`config.mk`:
```
export PLATFORM = ihp-sg13g2
export DESIGN_NAME = run_ctrl
export DESIGN_NICKNAME = d
export VERILOG_FILES = /design/src/rtl/run_ctrl.sv
export SDC_FILE = /design/constraint.sdc
export NUM_CORES = 1
export LEC_CHECK = 0
export BUFFER_PORTS_ARGS = -buffer_cell sg13g2_buf_1
export CORE_ASPECT_RATIO = 0.9
export CORE_UTILIZATION = 43
export CTS_BUF_LIST = sg13g2_buf_16
export CTS_CLUSTER_SIZE = 8
export DETAILED_ROUTE_END_ITERATION = 10
export PLACE_DENSITY = 0.76
export SLEW_MARGIN = 20
export SYNTH_ARGS = -nofsm -noshare
export SYNTH_HDL_FRONTEND = slang
export SYNTH_SLANG_ARGS = --single-unit
```
`constraint.sdc`:
```
create_clock -name clk -period 1.3 [get_ports clk]
set_input_delay 0.26 -clock clk [delete_from_list [all_inputs] [get_ports clk]]
set_output_delay 0.26 -clock clk [all_outputs]
set_load 0.05 [all_outputs]
```
`src/rtl/run_ctrl.sv`:
```
// run_ctrl: run/step/halt execution controller for a small CPU core.
// Drives the execute enable (cpu_en), accepts RUN / STEP / HALT / CLRCNT
// commands, counts retired cycles and, when built with the macro
// RUN_CTRL_BKPT_EN, stops on a single PC breakpoint.
// Without RUN_CTRL_BKPT_EN the breakpoint inputs are ignored and bkpt_hit is 0.
module run_ctrl #(
  parameter int CNT_W  = 32,
  parameter int STEP_W = 8
) (
  input  logic              clk,
  input  logic              clr,
  input  logic              cmd_valid,
  input  logic [1:0]        cmd_code,
  input  logic [STEP_W-1:0] cmd_arg,
  output logic              cmd_ready,
  input  logic [31:0]       pc,
  input  logic              bkpt_valid,
  input  logic [31:0]       bkpt_addr,
  output logic              cpu_en,
  output logic [1:0]        state,
  output logic              step_done,
  output logic              bkpt_hit,
  output logic [CNT_W-1:0]  retire_cnt
);

  typedef enum logic [1:0] {
    S_IDLE = 2'b00,
    S_RUN  = 2'b01,
    S_STEP = 2'b10,
    S_HALT = 2'b11
  } state_t;

  localparam logic [1:0] CMD_CLRCNT = 2'b00;
  localparam logic [1:0] CMD_RUN    = 2'b01;
  localparam logic [1:0] CMD_STEP   = 2'b10;
  localparam logic [1:0] CMD_HALT   = 2'b11;

  state_t             state_q, state_d;
  logic [STEP_W-1:0]  step_q, step_d;
  logic [CNT_W-1:0]   retire_q, retire_d;
  logic               done_q, done_d;

  logic cmd_acc;
  logic go_acc;      // accepted RUN or STEP: restarts execution
  logic active;
  logic bkpt_stop;

  assign cmd_ready = (state_q != S_STEP);
  assign cmd_acc   = cmd_valid && cmd_ready;
  assign go_acc    = cmd_acc && ((cmd_code == CMD_RUN) || (cmd_code == CMD_STEP));
  assign active    = (state_q == S_RUN) || (state_q == S_STEP);

`ifdef RUN_CTRL_BKPT_EN
  logic skip_q, skip_d;
  logic hit_q, hit_d;

  // The cycle right after a RUN/STEP acceptance ignores a match so the core
  // can step off the instruction it stopped on.
  assign bkpt_stop = active && bkpt_valid && (pc == bkpt_addr) && !skip_q;
  assign bkpt_hit  = hit_q;

  // Sticky hit flag: set by a stop, cleared by the next accepted RUN/STEP.
  always_comb begin
    hit_d  = hit_q;
    skip_d = go_acc;
    if (bkpt_stop) hit_d = 1'b1;
    if (go_acc)    hit_d = 1'b0;
  end

  // Breakpoint bookkeeping registers.
  always_ff @(posedge clk or negedge clr) begin
    if (!clr) begin
      hit_q  <= 1'b0;
      skip_q <= 1'b0;
    end else begin
      hit_q  <= hit_d;
      skip_q <= skip_d;
    end
  end
`else
  logic unused_bkpt;

  assign bkpt_stop   = 1'b0;
  assign bkpt_hit    = 1'b0;
  assign unused_bkpt = ^{bkpt_valid, bkpt_addr, pc};
`endif

  assign cpu_en     = active && !bkpt_stop;
  assign state      = state_q;
  assign step_done  = done_q;
  assign retire_cnt = retire_q;

  // Next-state, step countdown and retire counter.
  always_comb begin
    state_d  = state_q;
    step_d   = step_q;
    done_d   = 1'b0;
    retire_d = retire_q;

    if (cpu_en) retire_d = retire_q + CNT_W'(1);

    if ((state_q == S_STEP) && cpu_en) begin
      step_d = step_q - STEP_W'(1);
      if (step_q == STEP_W'(1)) begin
        state_d = S_HALT;
        done_d  = 1'b1;
      end
    end

    if (bkpt_stop) state_d = S_HALT;

    if (cmd_acc) begin
      case (cmd_code)
        CMD_CLRCNT: retire_d = '0;
        CMD_RUN:    state_d  = S_RUN;
        CMD_STEP: begin
          state_d = S_STEP;
          step_d  = (cmd_arg == '0) ? STEP_W'(1) : cmd_arg;
        end
        CMD_HALT:   state_d  = S_HALT;
        default:    state_d  = state_q;
      endcase
    end
  end

  // State and counter registers; reset aborts any run or step in progress.
  always_ff @(posedge clk or negedge clr) begin
    if (!clr) begin
      state_q  <= S_IDLE;
      step_q   <= '0;
      retire_q <= '0;
      done_q   <= 1'b0;
    end else begin
      state_q  <= state_d;
      step_q   <= step_d;
      retire_q <= retire_d;
      done_q   <= done_d;
    end
  end

endmodule

```
---- Yosys cells after proc, flatten, opt, wreduce, memory -nomap -nowiden ----
Cells that the tools add are included.
storage, ports and cells
  bits in writable memories ............... 0
  memories ................................ 0
  logic and storage cells ................. 31
  ROM bits ................................ 0
  output and inout bits ................... 38
  bits in registers ....................... 43
  latch bits .............................. 0
  input bits .............................. 78
cells by class
  divide/modulo/power cells ............... 0
  shift-type cells ........................ 0
  $lt $le $gt $ge ......................... 0
  bitwise logic cells ..................... 0
  multiplexer cells ....................... 13
  multipliers ............................. 0
  reductions and logical operators ........ 5
  add/subtract/negate cells ............... 2
  eq/ne operators ......................... 7
operators with widths
  kind                   number
  $mux 32                3
  $add 32x1->32 const B  1
  $mux 8                 4
  $eq 8x1->1 const B     1
  $logic_not 8->1        1
  $sub 8x1->8 const B    1
  $eq 2x2->1 const B     3
  $mux 2                 3
  $pmux 2 s3             1
  $eq 2x1->1 const B     2
  $logic_and 1x1->1      2
  $logic_not 2->1        1
  $mux 1                 2
  $ne 2x2->1 const B     1
  $logic_or 1x1->1       1

---- Logic depth before layout (Yosys ltp) ----
Gate-level depths: netlist of run 1.
  word-level depth ........................ 6
  gate-level depth with buffers ........... 7
  gate-level depth less buffers ........... 6

---- Least setup slack after synthesis of run 1 ----
OpenSTA, ideal clock, no wires.
  path kind ............................... reg-to-reg
  start ................................... register state_q[0], in the netlist state[0]
  end ..................................... register retire_q[30], in the netlist retire_cnt[30]
  stages on the path, launching flop included .. 7
  library setup time ...................... 0.126 ns
  data arrival time ....................... 1.856 ns
  required time ........................... 1.174 ns
  period minus slack after synthesis ...... 1.982 ns
  path slack .............................. -0.682 ns
  buffers on the path ..................... 1
  cells stage by stage .................... dfrbpq_1 > xor2_1 > nand3_1 > or4_1 > buf_4 > or3_1 > a21oi_1
between the ends
  word-level cells in the longest chain between the ends .. 5
  elaborated cells between the ends (all ways) .. 8
  those cells by class .................... eq/ne (3); mux (3); reduce/logical (2)
RTL lines
  element                                   RTL line  text
  start, declared                           38        state_t state_q, state_d;
  start signal, assigned                    134       state_q <= state_d;
  $eq 2x1->1 or $eq 2x2->1 (tied branches)  51        assign active = (state_q == S_RUN) || (state_q == S_STEP);
  $logic_or 1x1->1 (*)                      51
  named net cpu_en                          19        output logic cpu_en,
  $mux 32 (*)                               100       if (cpu_en) retire_d = retire_q + CNT_W'(1);
  $mux 32                                   113       case (cmd_code)
  $mux 32 (*)                               112       if (cmd_acc) begin
  named net retire_d[30]                    40        logic [CNT_W-1:0] retire_q, retire_d;
  end signal, assigned                      136       retire_q <= retire_d;
  end, declared                             40
The timed path passes the listed nets; every way through them passes the cells marked *.

---- Final worst setup path of run 1 ----
  start ................................... register retire_q[22], in the netlist retire_cnt[22]
  end ..................................... register retire_q[31], in the netlist retire_cnt[31]
between the ends
  word-level cells in the longest chain between the ends .. 4
RTL lines
  element                 RTL line
  $add 32x1->32 (*)       100
  $mux 32 (*)             100
  $mux 32                 113
  $mux 32 (*)             112
  named net retire_d[31]  40
Marks and branches as above.

==> results of run 1 <==
## state kept, by name, summed over array words and instances (netlist names)
register    flops
state           2
retire_cnt     32
step_done       1
step_q          8
## layout make-up
| cell class | instances | area share [%] |
|---|---|---|
| flip-flops and latches | 43 | 41.26 |
| multi-input cells | 170 | 34.77 |
| repair buffers | 89 | 14.14 |
| clock buffers | 9 | 7.976 |
| inverters | 9 | 0.9571 |
| clock inverters | 7 | 0.7444 |
| tie cells | 1 | 0.1418 |
## metrics by stage
step / setup TNS, ps / total power, µW / hold slack (ps) / cell area [µm²] / util, %
final: 0 / 6197 / 266.7 / 5118 / 58.13
after detailed placement: -31.14 / 4783 / 314.3 / 4636 / 52.65
after CTS: 0 / 6252 / 253.0 / 5093 / 57.84
after floorplan: -9343 / 4200 / 301.3 / 4030 / -
after global placement: 0 / 4708 / 306.7 / 4636 / 52.65
after global routing: -2.389 / 6516 / 255.9 / 5118 / 58.13
## report_power, final
part,switching [µW],internal [µW]
logic,1320,574
clock network,417,1020
registers,290,2580
total,2030,4170
## synthesized netlist by cell type, drive strengths merged
cell,number,area (µm²)
nor3,7,63.50
tielo,1,7.258
and2,2,18.14
dfrbpq,43,2107
nand2,16,116.1
buf,10,79.83
or2,2,18.14
mux2,1,18.14
and3,3,38.10
xnor2,23,333.8
nand3,14,127.0
a21oi,7,63.50
nand4,5,54.43
o21ai,15,136.1
a22oi,3,32.55
nand2b,3,27.22
or3,7,88.91
xor2,8,116.1
nor2b,4,36.29
nor2,30,217.7
or4,3,43.55
inv,9,48.99
a21o,1,12.70
and4,5,72.58
nor4,11,119.8
## worst max-delay path: cells and delay by family, from the launching register on
family,cells,cell delay [ps]
buffers and inverters,1,120
DFF,1,200
AOI/OAI and AO/OA,1,60
and+or+nand+nor,4,710
## cell families (layout without fill, tap and decap cells)
kind of cell / Yosys count / after routing / share of synthesized area [%]
and+or+nand+nor: 112 / 112 / 26.06
DFF: 43 / 43 / 52.70
xor gates and xnor gates: 31 / 31 / 11.26
AOI/OAI and AO/OA: 26 / 26 / 6.125
buffers and inverters: 19 / 114 / 3.223
other: 1 / 1 / 0.1816
muxes: 1 / 1 / 0.4539
## repair_timing
| item | 4_1_cts | 5_1_grt |
|---|---|---|
| gates resized for setup | 1 | 5 |
| pin swaps | 0 | 5 |
| endpoints found under the setup margin | 3 | 11 |
| setup buffers | 1 | 0 |
| hold buffers | 0 | 0 |
## placed cells by master, fill, tap and decap left out, types with 7 or more instances in the layout
| master | instances |
|---|---|
| inv_1 | 16 |
| dfrbpq_1 | 40 |
| o21ai_1 | 15 |
| nand3_1 | 14 |
| xor2_1 | 8 |
| or3_1 | 7 |
| nor4_1 | 10 |
| buf_1 | 81 |
| buf_16 | 9 |
| nand2_1 | 14 |
| nor2_1 | 30 |
| xnor2_1 | 23 |
| a21oi_1 | 7 |
## layer usage
| layer | up-vias | GRT usage, % | routed length, µm |
|---|---|---|---|
| Metal5 | - | 0 | 0 |
| Metal4 | 0 | 0 | 87 |
| Metal3 | 25 | 10.05 | 3325 |
| Metal2 | 792 | 16.09 | 4069 |
| Metal1 | 1027 | - | - |
## worst min path at each step
| stage | from | to | cells past startpoint |
|---|---|---|---|
| floorplan | step_q[3]$_DFF_PN0_ | step_q[3]$_DFF_PN0_ | 2 |
| global route | cmd_arg[6] | step_q[6]$_DFF_PN0_ | 3 |
| global placement | retire_cnt[31]$_DFF_PN0_ | retire_cnt[31]$_DFF_PN0_ | 2 |
| CTS | cmd_arg[1] | step_q[1]$_DFF_PN0_ | 3 |
| finish | cmd_arg[1] | step_q[1]$_DFF_PN0_ | 3 |
| detailed placement | retire_cnt[31]$_DFF_PN0_ | retire_cnt[31]$_DFF_PN0_ | 2 |
==> results.sh, run 1 <==
export IMPL_status="complete, no violations"
export IMPL_vdd_drop_max_v=0.006618
export IMPL_fmax_mhz=828.2
export IMPL_yosysSeqAreaShare_pct=52.70
export IMPL_clock_sinks=43
export IMPL_synthesis_area_um2=3997
export IMPL_p_per_area_nw_per_um2=1211
export IMPL_r2r_cells=6
export IMPL_io_buffers=49
export IMPL_start_util_pct=45.39
export IMPL_final_seq_area_um2=2112
export IMPL_worst_pin_slew_ps=256.6
export IMPL_start_kind="register"
export IMPL_grt_pass1_vias=1876
export IMPL_syn_avg_cell_area_um2=17.16
export IMPL_htreeDepth=3
export IMPL_relSlewSlack_pct=89.77
export IMPL_rows=23
export IMPL_final_cells=328
export IMPL_wl_mm=7.483
export IMPL_cts_buffer_depth=2
export IMPL_cap_violations=0
export IMPL_endpoint_kind="register"
export IMPL_gp_congestion=0.5497
export IMPL_overflow=0
export IMPL_clk_latency_ps=160
export IMPL_synth_warnings=1
export IMPL_first_pass_iters=4
export IMPL_reg2reg_slack_ps=90
export IMPL_syn_nets=311
export IMPL_drv_fanout=0
export IMPL_drc=0
export IMPL_hold_class="primary input to register"
export IMPL_reg2reg_from="retire_cnt[22]$_DFF_PN0_"
export IMPL_min_period_ps=1207
export IMPL_critical_path_cell_chain="and4_1 -> nand3_1 -> or4_1 -> buf_1 -> or3_1 -> a21oi_1"
export IMPL_timing_final_ws_setup_ps=92.55
export IMPL_dp_hpwl_mm=5.890
export IMPL_cts_tree="built"
export IMPL_grt_pass1_wl_mm=12.19
export IMPL_die_area_um2=17280
export IMPL_dp_cells=311
export IMPL_drv_slew=0
export IMPL_taps=0
export IMPL_clock_skew_ps=3.198
export IMPL_syn2layout_area_growth_pct=28.05
export IMPL_nNetsFinal=401
export IMPL_grt_usage_pct=6.384
export IMPL_antenna_cells=0
export IMPL_ys_types=26
export IMPL_final_hold_viol_count=0
export IMPL_critPathMaxFanout=5
export IMPL_die_y_um=126.5
export IMPL_grt_max_degree=9
export IMPL_pin_count=116
export IMPL_ctsRootBufferMaster="buf_16"
export IMPL_vias=1844
export IMPL_numCtsBuffers=9
export IMPL_fin_crit_sh_pct=92.88
export IMPL_endpoint="retire_cnt[31]$_DFF_PN0_"
export IMPL_postRouteAntennaNets=0
export IMPL_cp_arrival_ps=1240
export IMPL_antenna_found_initial=0
export IMPL_dr_first_iter_drc_count=106
export IMPL_core_area_um2=8805
export IMPL_cp_slowest_cell="or4_1"
export IMPL_wl_per_cell_um=22.81
export IMPL_dp_slack_ps=-21.71
export IMPL_multi_input_area_um2=1780
export IMPL_required_ps=1340
export IMPL_startpoint="retire_cnt[22]$_DFF_PN0_"
export IMPL_nFillCells=474
export IMPL_synthCells=233
export IMPL_power_leakage_uw=0.2604
export IMPL_critical_path_class="register to register"
export IMPL_slowest_delay_ps=240
export IMPL_die_w_um=136.6
export IMPL_setup_violations=0
export IMPL_rr_endpoint="retire_cnt[31]$_DFF_PN0_"
export IMPL_drive_gt1_share_pct=7.622
export IMPL_synth_seq_cells=43
export IMPL_viasPerCell=5.622
export IMPL_clk_pin_slew_ps=20
No activity file was read; power rests on OpenSTA's default activity.
==> run 2, diff against run 1 <==
PLACE_DENSITY = 0.77   (was 0.76)
==> results.sh, run 2 (synthesis gave the netlist of run 1 again) <==
export IMPL_dpl_cell_area_um2=4569
export IMPL_largest_reg_flops=32
export IMPL_clock_sinks=43
export IMPL_critPathMaxFanout=7
export IMPL_clock_skew_ps=2.298
export IMPL_reg2reg_from="retire_cnt[8]$_DFF_PN0_"
export IMPL_reg2reg_slack_ps=50
export IMPL_sw_frac_of_total_pct=32.59
export IMPL_overflow=0
export IMPL_endpoint_kind="register"
export IMPL_ctsRootBufferMaster="buf_16"
export IMPL_p_sw_uw=2014
export IMPL_grt_max_degree=9
export IMPL_power_leakage_uw=0.2631
export IMPL_p_comb_share_pct=30.3
export IMPL_holdPathStages=3
export IMPL_wl_metal3_mm=3.463
export IMPL_highest_layer="Metal4"
export IMPL_first_pass_iters=4
export IMPL_wl_metal2_mm=3.660
export IMPL_whs_ps=267.3
export IMPL_core_area_um2=8805
export IMPL_drc=0
export IMPL_cell_internal_pwr_uw=4165
export IMPL_die_area_um2=17280
export IMPL_wl_per_cell_um=21.98
export IMPL_wl_mm=7.208
export IMPL_gp_congestion=0.5736
export IMPL_drive_gt1_share_pct=5.793
export IMPL_final_cell_mix="86 x buf_1, 40 x dfrbpq_1, 30 x nor2_1"
export IMPL_start_kind="register"
export IMPL_grt_pass1_wl_mm=11.64
export IMPL_viasPerCell=5.860
export IMPL_p_per_area_nw_per_um2=1223
export IMPL_vias=1922
export IMPL_rows=23
export IMPL_cap_violations=0
export IMPL_die_y_um=126.5
export IMPL_final_cells=328
export IMPL_critPathBufInv=1
export IMPL_drv_slew=0
export IMPL_finalPower_uw=6179
export IMPL_slowest_delay_ps=280
export IMPL_dp_cells=311
export IMPL_postRouteAntennaNets=0
export IMPL_rsz0062_at_grt="true"
export IMPL_cp_arrival_ps=1280
export IMPL_start_util_pct=45.39
export IMPL_antenna_cells=0
export IMPL_cts_buffer_depth=2
export IMPL_clockPowerShare_pct=23.2
export IMPL_final_hold_viol_count=0
export IMPL_rr_endpoint="retire_cnt[30]$_DFF_PN0_"
export IMPL_dp_hpwl_mm=5.667
export IMPL_startpoint="retire_cnt[8]$_DFF_PN0_"
export IMPL_layout_commonest_cell="buf_1"
export IMPL_syn2layout_area_growth_pct=26.42
export IMPL_relSlewSlack_pct=90.17
export IMPL_r2r_cells=6
export IMPL_antenna_found_initial=0
export IMPL_critical_path_cell_chain="and4_1 -> nand3_1 -> or4_1 -> buf_2 -> or3_1 -> a21oi_1"
export IMPL_hold_class="primary input to register"
export IMPL_nFillCells=477
export IMPL_nNetsFinal=401
export IMPL_fin_tns_setup_ps=0
export IMPL_cp_slowest_cell="or4_1"
export IMPL_cts_hold_buf=0
export IMPL_endpoint="retire_cnt[30]$_DFF_PN0_"
export IMPL_grt_pass1_vias=1944
export IMPL_critical_path_class="register to register"
export IMPL_cp_num_cells=6
export IMPL_io_buffers=49
export IMPL_fin_area_um2=5053
export IMPL_clk_latency_ps=160
export IMPL_fin_crit_sh_pct=95.98
export IMPL_taps=0
export IMPL_dr_first_iter_drc_count=109
export IMPL_setup_violations=0
export IMPL_fmax_mhz=801.4
export IMPL_worst_pin_slew_ps=246.4
export IMPL_vdd_drop_max_v=0.007541
export IMPL_min_period_ps=1248
export IMPL_pin_count=116
export IMPL_clk_pin_slew_ps=20
export IMPL_drv_fanout=0
export IMPL_required_ps=1330
export IMPL_status="complete, no violations"
export IMPL_power_frac_seq_pct=46.4
export IMPL_grt_usage_pct=5.982
export IMPL_die_w_um=136.6
export IMPL_numCtsBuffers=9
export IMPL_cts_tree="built"
export IMPL_critPathTopFamily="simple AND/OR/NAND/NOR gates"
export IMPL_route_metal4_wl_um=84
export IMPL_htreeDepth=3
## run 2: how the worst min path moves through the flow
stage,from,to
after CTS,cmd_arg[4],step_q[4]$_DFF_PN0_
after detailed placement,retire_cnt[28]$_DFF_PN0_,retire_cnt[28]$_DFF_PN0_
after global placement,retire_cnt[31]$_DFF_PN0_,retire_cnt[31]$_DFF_PN0_
after global routing,cmd_arg[4],step_q[4]$_DFF_PN0_
after floorplan,step_q[3]$_DFF_PN0_,step_q[3]$_DFF_PN0_
final,cmd_arg[4],step_q[4]$_DFF_PN0_
## run 2: worst register-to-register path, delay by kind of cell (launching register included)
kind | cells | stage delay, ps
and+or+nand+nor | 4 | 740
AOI/OAI and AO/OA | 1 | 70
buffers and inverters | 1 | 130
DFF | 1 | 180
## run 2: power by group through the flow
stage / Combinational, µW / Sequential [µW] / Clock, µW
floorplan: 603 / 3600 / 0
global placement: 1840 / 2860 / 0
detailed placement: 1880 / 2880 / 0
CTS: 1890 / 2870 / 1460
global route: 2040 / 2930 / 1510
finish: 1870 / 2870 / 1440
## run 2: final cells by class
type,instances,area [µm²],share of cell area (%)
tie cells,1,7.258,0.1436
clock buffers,9,408.2,8.079
repair buffers,89,651.4,12.89
inverters,9,48.99,0.9695
clock inverters,7,38.10,0.7540
multi-input cells,170,1787,35.37
flip-flops and latches,43,2112,41.80
## run 2: through the flow
stage	util, %	setup WS [ps]
3_3_place_gp	51.89	56.31
3_5_place_dp	51.89	50.78
4_1_cts	56.95	43.28
5_1_grt	57.39	-19.39
6_report	57.39	52.20
2_1_floorplan	-	-505.3
## run 2: metal layers
layer / vias to the layer above / GRT usage (%)
Metal2: 883 / 13.53
Metal4: 0 / 0
Metal5: - / 0
Metal3: 20 / 10.65
Metal1: 1019 / -
## run 2: timing repair
item / 4_1_cts / 5_1_grt
setup buffers: 0 / 1
endpoints found under the setup margin: 0 / 8
endpoints found under the hold margin: 0 / 0
resized for setup: 0 / 4
==> run 3, diff against run 2 <==
MAX_ROUTING_LAYER = Metal4   (was not set)
==> results.sh, run 3 (synthesis gave the netlist of run 1 again) <==
export IMPL_cts_tree="built"
export IMPL_syn2layout_area_growth_pct=26.42
export IMPL_drc=0
export IMPL_required_ps=1330
export IMPL_power_leakage_uw=0.2631
export IMPL_wl_per_cell_um=22.00
export IMPL_rr_endpoint="retire_cnt[29]$_DFF_PN0_"
export IMPL_min_from="cmd_arg[4]"
export IMPL_hold_class="primary input to register"
export IMPL_wl_metal2_mm=3.694
export IMPL_drv_fanout=0
export IMPL_rsz0062_at_grt="true"
export IMPL_fin_util_pct=57.39
export IMPL_ctsRootBufferMaster="buf_16"
export IMPL_fmax_mhz=799.4
export IMPL_overflow=0
export IMPL_dp_hpwl_mm=5.667
export IMPL_antenna_found_initial=0
export IMPL_die_w_um=136.6
export IMPL_cp_arrival_ps=1280
export IMPL_fin_crit_sh_pct=96.23
export IMPL_worst_pin_slew_ps=247.0
export IMPL_postRouteAntennaNets=0
export IMPL_nNetsFinal=401
export IMPL_die_area_um2=17280
export IMPL_final_cell_mix="86 x buf_1, 40 x dfrbpq_1, 30 x nor2_1"
export IMPL_dr_first_iter_drc_count=125
export IMPL_core_area_um2=8805
export IMPL_reg2reg_from="retire_cnt[8]$_DFF_PN0_"
export IMPL_holdPathStages=3
export IMPL_fin_tns_setup_ps=0
export IMPL_start_kind="register"
export IMPL_htreeDepth=3
export IMPL_viasPerCell=5.814
export IMPL_critPathMaxFanout=7
export IMPL_critical_path_class="register to register"
export IMPL_clk_latency_ps=160
export IMPL_clk_pin_slew_ps=20
export IMPL_rows=23
export IMPL_io_buffers=49
export IMPL_first_pass_iters=4
export IMPL_min_period_ps=1251
export IMPL_largest_reg_flops=32
export IMPL_wl_metal3_mm=3.467
export IMPL_reg2reg_slack_ps=50
export IMPL_drv_slew=0
export IMPL_r2r_cells=6
export IMPL_wl_mm=7.217
export IMPL_layout_commonest_cell="buf_1"
export IMPL_setup_violations=0
export IMPL_gp_congestion=0.7188
export IMPL_grt_max_degree=9
export IMPL_pin_count=116
export IMPL_taps=0
export IMPL_cts_hold_buf=0
export IMPL_drive_gt1_share_pct=5.793
export IMPL_relSlewSlack_pct=90.15
export IMPL_final_hold_viol_count=0
export IMPL_start_util_pct=45.39
export IMPL_min_to="step_q[4]$_DFF_PN0_"
export IMPL_p_per_area_nw_per_um2=1223
export IMPL_cts_buffer_depth=2
export IMPL_vdd_drop_max_v=0.007520
export IMPL_vias=1907
export IMPL_die_y_um=126.5
export IMPL_grt_pass1_vias=1957
export IMPL_grt_usage_pct=8.267
export IMPL_route_metal4_wl_um=55
export IMPL_cap_violations=0
export IMPL_numCtsBuffers=9
export IMPL_endpoint_kind="register"
export IMPL_clock_skew_ps=2.210
export IMPL_grt_pass1_wl_mm=11.66
export IMPL_antenna_cells=0
export IMPL_clock_sinks=43
export IMPL_status="complete, no violations"
## run 3: cell counts in the layout (fill, tap and decap cells not counted)
No cell type changed its count.
## run 3: worst max-delay path by stage
stage / end / start / cells after the start / slack (ps)
after CTS: retire_cnt[29]$_DFF_PN0_ / retire_cnt[17]$_DFF_PN0_ / 6 / 40
final: retire_cnt[29]$_DFF_PN0_ / retire_cnt[8]$_DFF_PN0_ / 6 / 50
after global routing: retire_cnt[29]$_DFF_PN0_ / retire_cnt[2]$_DFF_PN0_ / 6 / -20
after global placement: retire_cnt[29]$_DFF_PN0_ / retire_cnt[2]$_DFF_PN0_ / 6 / 60
after floorplan: retire_cnt[29]$_DFF_PN0_ / state[1]$_DFF_PN0_ / 6 / -510
after detailed placement: retire_cnt[29]$_DFF_PN0_ / retire_cnt[8]$_DFF_PN0_ / 6 / 50
## run 3: where the power goes
group | switching (µW) | internal [µW] | total [µW]
Sequential | 292 | 2580 | 2870
Clock | 414 | 1020 | 1440
Combinational | 1310 | 569 | 1880
## run 3: per-layer routing
layer	GRT usage, %	up-vias	share of wire, %
Metal1	-	1020	-
Metal2	13.53	875	51
Metal3	10.65	12	48
Metal4	0	0	0.76
Metal5	-	-	0
## run 3: critical path, cell delays in order, from the launching register on
cell	delay (ps)
dfrbpq_1	180
and4_1	190
nand3_1	130
or4_1	280
buf_2	130
or3_1	140
a21oi_1	80
## run 3: layout make-up
cell class | instances | area (µm²)
Clock inverter | 7 | 38.10
Timing Repair Buffer | 89 | 651.4
Clock buffer | 9 | 408.2
Multi-Input combinational cell | 170 | 1787
Sequential cell | 43 | 2112
Fill cell | 477 | 3752
Tie cell | 1 | 7.258
Inverter | 9 | 48.99
## run 3: metrics by stage
step / instances / setup slack, ps / hold slack [ps] / total power [µW] / area, µm²
global route: 328 / -19.39 / 266.0 / 6479 / 5053
floorplan: 233 / -505.3 / 301.3 / 4200 / 4030
detailed placement: 311 / 50.78 / 323.8 / 4758 / 4569
finish: 328 / 49.00 / 266.7 / 6180 / 5053
CTS: 327 / 43.28 / 258.0 / 6211 / 5015
global placement: 311 / 56.31 / 306.0 / 4709 / 4569
## run 3: what timing repair did
item,4_1_cts,5_1_grt
setup buffers,0,1
endpoints found under the setup margin,0,8
gates resized for setup,0,4
